<file path="src/rtl/stream_mux_rr.sv">
// Selects one of NCH valid/ready streams onto one registered output stream.
// The channel is chosen either by an explicit index or by round-robin arbitration.
module stream_mux_rr #(
  parameter int unsigned WIDTH = 8,
  parameter int unsigned NCH   = 8,
  localparam int unsigned SELW = $clog2(NCH)
) (
  input  logic                 clk,
  input  logic                 rst_n,
  input  logic [NCH*WIDTH-1:0] in_data,
  input  logic [NCH-1:0]       in_valid,
  output logic [NCH-1:0]       in_ready,
  input  logic                 mode,
  input  logic [SELW-1:0]      sel,
  output logic [WIDTH-1:0]     out_data,
  output logic [SELW-1:0]      out_ch,
  output logic                 out_valid,
  input  logic                 out_ready
);

  logic [SELW-1:0]  last;
  logic [SELW-1:0]  gnt_idx;
  logic             gnt_any;
  logic [NCH-1:0]   grant;
  logic [WIDTH-1:0] sel_data;
  logic             load_en;
  int               idx;

  assign load_en  = !out_valid || out_ready;
  assign in_ready = load_en ? grant : '0;

  // Grant search: explicit index in mode 0, first valid after last in mode 1.
  always_comb begin
    gnt_idx = '0;
    gnt_any = 1'b0;
    idx     = 0;
    if (!mode) begin
      for (int i = 0; i < int'(NCH); i++) begin
        if (sel == SELW'(i) && in_valid[i]) begin
          gnt_any = 1'b1;
          gnt_idx = SELW'(i);
        end
      end
    end else begin
      for (int k = 1; k <= int'(NCH); k++) begin
        idx = (int'(last) + k) % int'(NCH);
        if (!gnt_any && in_valid[idx]) begin
          gnt_any = 1'b1;
          gnt_idx = SELW'(idx);
        end
      end
    end
  end

  always_comb begin
    grant    = '0;
    sel_data = '0;
    for (int i = 0; i < int'(NCH); i++) begin
      if (gnt_any && gnt_idx == SELW'(i)) begin
        grant[i] = 1'b1;
        sel_data = in_data[i*WIDTH +: WIDTH];
      end
    end
  end

  // Output register refills in the same cycle the held word drains.
  always_ff @(posedge clk or negedge rst_n) begin
    if (!rst_n) begin
      out_data  <= '0;
      out_ch    <= '0;
      out_valid <= 1'b0;
      last      <= SELW'(NCH - 1);
    end else if (load_en) begin
      if (gnt_any) begin
        out_data  <= sel_data;
        out_ch    <= gnt_idx;
        out_valid <= 1'b1;
        if (mode) begin
          last <= gnt_idx;
        end
      end else begin
        out_valid <= 1'b0;
      end
    end
  end

endmodule

</file>
<file path="config.mk">
export PLATFORM = ihp-sg13g2
export DESIGN_NAME = stream_mux_rr
export DESIGN_NICKNAME = d
export VERILOG_FILES = /design/src/rtl/stream_mux_rr.sv
export SDC_FILE = /design/constraint.sdc
export NUM_CORES = 1
export LEC_CHECK = 0
export ABC_AREA = 1
export BUFFER_PORTS_ARGS = -buffer_cell sg13g2_buf_2
export CAP_MARGIN = 25
export CORE_AREA = 30 30 121 124
export CTS_CLUSTER_DIAMETER = 200
export CTS_CLUSTER_SIZE = 7
export DETAILED_ROUTE_END_ITERATION = 6
export DIE_AREA = 0 0 151 154
export MAX_ROUTING_LAYER = Metal4
export PLACE_DENSITY = 0.89
export SETUP_SLACK_MARGIN = 0.15
export SYNTH_ARGS = -nofsm -noshare
export SYNTH_HDL_FRONTEND = slang
export SYNTH_SLANG_ARGS = --single-unit
</file>
<file path="constraint.sdc">
create_clock -name clk -period 2.1 [get_ports clk]
set_clock_uncertainty 0.1 [all_clocks]
set_input_delay 0.315 -clock clk [delete_from_list [all_inputs] [get_ports clk]]
set_output_delay 0.315 -clock clk [all_outputs]
set_load 0.05 [all_outputs]
</file>
==> flow_summary.toml, run 1 <==
[timing]
period_minus_slack_ns = 2.76
fin_crit_sh_pct = 131
setup_viol = 23
fmax_mhz = 363
drv_slew = 0
worst_hold_slack_ns = 0.207
worst_slack_ns = -0.658
worstMarginPinSlew_ns = 0.329
drv_fanout = 0
finalSetupTns_ns = -12.40
hold_viol = 0
rsz0062_at_grt = "yes"
relSlewSlack_pct = 86.9

[clocking]
cts_sinks = 15
numCtsBuffers = 5
cts_root_buf = "buf_4"
cts_tree = "built"
clkLatencyLatePin_ns = 0.19
clockBufferDepth = 2
cts_htree_levels = 2
clk_pin_slew_ns = 0.04

[job]
cap_violations = 0

[finish]
nNetsFinal = 683
fin_cells = 604
area_growth_syn_to_layout_pct = 64.7
final_util_pct = 74.3
design_area_um2 = 6110
diodes = 0
layout-drive-gt1-share_pct = 32.6
fillCellCount = 308

[synth]
synthTopCellsByArea = "dfrbpq_1 20%, nand2_1 18%, nand3_1 9.8%"
synth_top_cell_by_area = "dfrbpq_1"
avgSynthCellArea_um2 = 10.1
syn-instance-count = 369
synthTopCellsByCount = "92 x nand2_1, 46 x nor2_1, 40 x inv_1, 40 x nand3_1, 30 x nand4_1"
seq_area_frac_synth_pct = 19.8
yosys.area.top_type_share_pct = 19.8
synth_nets = 448
ys_ff_latch = 15
yosysMostFrequentCell = "nand2_1"
syn-cell-area_um2 = 3710
synthFlopType = "dfrbpq_1"
synth_cell_types = 25
synth_warnings = 1

[grt]
grt_use_total_pct = 12.9
grt_antenna_before_repair = 0
grt_pass1_vias = 3514
grt-ovfl-total = 0
grt_max_degree = 9
grt_pass1_wl_um = 24200

[hold_path]
worstHoldPathCells = 2
min_path_type = "register to register"

[critical_path]
end_kind = "register"
cp.arrival_ns = 2.72
crit_fanout = 8
cp-start-kind = "register"
path_class = "register to register"
required_ns = 2.07
reg2reg_depth = 26

[route]
drcViolationCount = 0
drt_iter0_drc = 657
totalWireLength_um = 19000
drtAntennaViolNets = 0
first_pass_iters = 5
routedWlPerCell_um = 31.5
viasPerCell = 6.77
vias = 4091

[floorplan]
dieArea_um2 = 23300
die_h_um = 154
start_util_pct = 45.1
taps = 0
rows = 24
coreArea_um2 = 8230
die_w_um = 151
boundaryPins = 99

[place]
place_inst = 547
dp_slack_ns = -0.379
place_congestion = 0.704
port-buffer-count = 98
placed_area_um2 = 5300
dp_hpwl_um = 11800

[status]
violations = "setup timing"
outcome = "finished, violations left"

[pwr]
seqPwrFrac_pct = 13.7
p_leak_nw = 200
ir_drop_v = 0.0156
p_sw_mw = 2.57
comb_power_share_pct = 82.7
finalPower_mw = 4.81
p_sw_share_pct = 53.4
pwr_density_cell_nw_per_um2 = 787
clockPowerShare_pct = 3.7
intPower_mw = 2.24
state kept, by name, indices dropped and copies added (netlist names):
signal / count
out_ch: 3
last: 3
out_valid: 1
out_data: 8
layer usage:
layer | wire length [um] | global-route usage [%] | share of wire (%)
Metal4 | 3920 | 2.08 | 21
Metal2 | 8230 | 24.9 | 43
Metal5 | 0 | - | 0
Metal3 | 6890 | 11.9 | 36
logic make-up after synthesis:
logic type	after synthesis	share of synthesized area (%)
and+or+nand+nor	260	59.6
buffers and inverters	58	10.9
AOI/OAI and AO/OA	31	7.72
DFF	15	19.8
xor gates and xnor gates	5	1.96
worst max-delay path, stage by stage (launching register included):
cell	delay (ns)
dfrbpq_2	0.27
buf_8	0.12
nand2_2	0.05
nand2_2	0.05
inv_2	0.03
o21ai_1	0.17
nor2_2	0.09
nor2_2	0.07
nand3_1	0.12
buf_1	0.11
nor3_2	0.11
nand3_1	0.19
nand3_1	0.11
nand2_2	0.08
nand2_2	0.05
nand2_2	0.08
buf_1	0.09
buf_1	0.07
buf_1	0.08
buf_8	0.08
buf_8	0.08
nand4_1	0.05
nand2_1	0.08
nor2_2	0.08
nand2_2	0.09
nand2_1	0.06
nand2_1	0.08
placed cells by master (no fill, tap or decap):
cell type / n
buf_1: 120
buf_2: 107
nand2_1: 72
nand3_1: 40
inv_1: 39
nand4_1: 30
nand2_2: 27
nor2_1: 26
nor2_2: 24
buf_8: 16
o21ai_1: 14
nor2b_1: 13
dfrbpq_1: 13
a21oi_1: 12
nor3_1: 12
buf_4: 8
nor4_1: 5
a21oi_2: 5
xnor2_1: 4
nor3_2: 3
and3_1: 2
nand3b_1: 2
dfrbpq_2: 2
inv_4: 1
inv_2: 1
xor2_1: 1
nand2b_1: 1
and2_1: 1
nor2b_2: 1
nand2b_2: 1
buf_16: 1
final cells by class:
cell class,count,area [um^2],share of cell area [%]
multi-input cells,296,2760,45.2
repair buffers,246,2300,37.6
flip-flops and latches,15,738,12.1
inverters,40,225,3.68
clock buffers,6,79.8,1.31
clock inverters,1,5.44,0.0890
power by group through the flow:
stage / registers, mW / logic, mW / clock network, mW
after detailed placement: 0.648 / 2.93 / 0
after global routing: 0.663 / 4.15 / 0.186
after CTS: 0.645 / 3.32 / 0.168
final: 0.657 / 3.98 / 0.176
after global placement: 0.644 / 2.80 / 0
after floorplan: 0.787 / 1.74 / 0
worst paths after layout:
kind	startpoint	to	slack, ns
worst min register to register	out_ch[2]	out_ch[2]	0.21
worst min-delay path	out_ch[2]	out_ch[2]	0.21
min in group asynchronous	rst_n	last[1]	0.28
worst max register to register	last[0]	out_data[2]	-0.66
max in group asynchronous	rst_n	out_ch[2]	1.29
worst max-delay path	last[0]	out_data[2]	-0.66
timing repair:
item | 4_1_cts | 5_1_grt
hold buffers | 0 | 0
pin swaps | 21 | 31
setup buffers | 32 | 18
gates resized for setup | 44 | 25
endpoints found under the setup margin | 21 | 23
No activity file was read; power rests on OpenSTA's default activity.
==> run 2: changes to the inputs <==
--- a/config.mk
+++ b/config.mk
@@ -5,16 +5,15 @@
 export SDC_FILE = /design/constraint.sdc
 export NUM_CORES = 1
 export LEC_CHECK = 0
-export ABC_AREA = 1
 export BUFFER_PORTS_ARGS = -buffer_cell sg13g2_buf_2
 export CAP_MARGIN = 25
-export CORE_AREA = 30 30 121 124
+export CORE_AREA = 30 30 128 131
 export CTS_CLUSTER_DIAMETER = 200
 export CTS_CLUSTER_SIZE = 7
 export DETAILED_ROUTE_END_ITERATION = 6
-export DIE_AREA = 0 0 151 154
+export DIE_AREA = 0 0 158 161
 export MAX_ROUTING_LAYER = Metal4
-export PLACE_DENSITY = 0.89
+export PLACE_DENSITY = 0.9
 export SETUP_SLACK_MARGIN = 0.15
 export SYNTH_ARGS = -nofsm -noshare
 export SYNTH_HDL_FRONTEND = slang
==> run 2 against run 1 <==
  * Die area up 9.4%
  * Via count down 16%
  * Combinational power up 2%
  * Critical endpoint is now out_data[6]
  * Fmax up 16%
  * The flow still finishes with violations (setup timing)
==> flow_summary.toml, run 2 <==
[status]
outcome = "finished, violations left"
violations = "setup timing"

[critical_path]
cp-start-kind = "register"
crit_fanout = 8
end_kind = "register"
required_ns = 2.06
cp.arrival_ns = 2.34
reg2reg_depth = 13
path_class = "register to register"

[floorplan]
taps = 0
die_h_um = 161
rows = 26
boundaryPins = 99
dieArea_um2 = 25400
die_w_um = 158
start_util_pct = 47.7
coreArea_um2 = 9580

[clocking]
clkLatencyLatePin_ns = 0.18
cts_root_buf = "buf_4"
hold_buffers = 0
cts_sinks = 15
numCtsBuffers = 5
clockBufferDepth = 2
clk_pin_slew_ns = 0.04
cts_tree = "built"
cts_htree_levels = 2

[synth]
synthTopCellsByArea = "dfrbpq_1 16%, mux4_1 15%, mux2_1 9.9%"
syn-instance-count = 317
synth_nets = 396
seq_area_frac_synth_pct = 16.1
synthFlopType = "dfrbpq_1"
avgSynthCellArea_um2 = 14.4
yosysMostFrequentCell = "mux2_1"
synth_warnings = 1
synthTopCellsByCount = "25 x mux2_1, 24 x o21ai_1, 19 x nand2_1"
synth_cell_types = 36
ys_ff_latch = 15
syn-cell-area_um2 = 4570
yosys.area.top_type_share_pct = 16.1
synth_top_cell_by_area = "dfrbpq_1"

[finish]
top_regs = "out_data: 8 flops, last: 3 flops, out_ch: 3 flops"
final_common_cell = "buf_2"
final_util_pct = 67.4
fin_cells = 509
layout_common_cells = "106 x buf_2, 92 x buf_1, 24 x o21ai_1"
area_growth_syn_to_layout_pct = 41.3
largest_register = "out_data"
nNetsFinal = 589
layout-drive-gt1-share_pct = 33.8
largest_register_ffs = 8
diodes = 0

[place]
place_congestion = 0.713
port-buffer-count = 98
place_inst = 483
dp_slack_ns = -0.169
dp_hpwl_um = 13000

[timing]
fmax_mhz = 421
period_minus_slack_ns = 2.38
setup_viol = 16
worst_slack_ns = -0.278
worstMarginPinSlew_ns = 0.298
hold_viol = 0
fin_crit_sh_pct = 113
rsz0062_at_grt = "yes"
relSlewSlack_pct = 88.1
drv_slew = 0
drv_fanout = 0

[grt]
grt_pass1_wl_um = 23000
grt_antenna_before_repair = 0
grt_pass1_vias = 3166
grt_max_degree = 9
grt-ovfl-total = 0
grt_use_total_pct = 11.2

[pwr]
ir_drop_v = 0.0107
pwr_density_cell_nw_per_um2 = 752
p_leak_nw = 254

[route]
routedWlPerCell_um = 32.3
totalWireLength_um = 16400
first_pass_iters = 5
drtAntennaViolNets = 0
drt_iter0_drc = 476
viasPerCell = 6.78
vias = 3449
drcViolationCount = 0

[hold_path]
min_path_type = "register to register"
worstHoldPathCells = 2

[job]
cap_violations = 0
-- run 2: kinds of logic (layout without fill, tap and decap cells) --
group / after synthesis / in the layout / synth area share, %
buffers and inverters: 48 / 240 / 13.1
AO/OA/AOI/OAI: 73 / 73 / 16.9
flip-flops: 15 / 15 / 16.1
multiplexers: 44 / 44 / 25.4
XOR/XNOR: 1 / 1 / 0.317
AND/OR/NAND/NOR: 136 / 136 / 28.3
-- run 2: layout make-up --
cell class,instances,area (um^2)
clock buffers,5,72.6
clock inverters,1,5.44
fillers,449,3120
inverters,11,61.7
multi-input cells,254,3360
flip-flops and latches,15,738
repair buffers,223,2220
-- run 2: per-stage QoR --
step                      area [um^2]  hold WS (ns)  power, mW  setup TNS, ns
after global routing             6460         0.238       5.09          -5.47
after global placement           5940         0.175       4.02         -0.887
after detailed placement         5940         0.181       4.17          -2.00
after CTS                        6340         0.200       4.61          -2.42
after floorplan                  4940         0.307       3.26         -0.256
final                            6460         0.224       4.86          -3.60
-- run 2: path summary, 6_finish.rpt --
check / startpoint / endpoint / slack (ns)
setup reg to reg: last[1] / out_data[6] / -0.28
setup / recovery: last[1] / out_data[6] / -0.28
max in group asynchronous: rst_n / out_data[4] / 1.30
hold / removal: out_ch[2] / out_ch[2] / 0.22
hold reg to reg: out_ch[2] / out_ch[2] / 0.22
min in group asynchronous: rst_n / out_ch[2] / 0.30
-- run 2: repair_timing --
action,4_1_cts,5_1_grt
endpoints found under the hold margin,0,0
cloned,0,0
setup endpoints to repair,17,21
gates resized for setup,42,11
pin swaps,18,18
setup buffers,13,7
-- run 2: where the power goes --
group	switching [mW]	internal [mW]	total, mW
clock network	0.0720	0.0886	0.161
logic	2.00	2.06	4.06
registers	0.0640	0.575	0.639
-- run 2: per-layer routing --
layer   global-route usage [%]  vias to the layer above  wire length [um]
Metal3                    9.78                      268              5590
Metal1                       -                     1575                 -
Metal4                   0.955                        0              1920
Metal2                    23.3                     1606              8910
Metal5                       -                        -                 0
-- run 2: critical path: stages, from the launching register on --
cell and delay, ns:
dfrbpq_2 0.20, buf_8 0.10, mux4_1 0.30, mux2_2 0.19
a21o_1 0.16, a221oi_1 0.19, nand3b_1 0.14, buf_1 0.09
buf_2 0.08, and2_2 0.14, buf_8 0.10, mux4_1 0.22
mux2_1 0.14, mux2_1 0.13
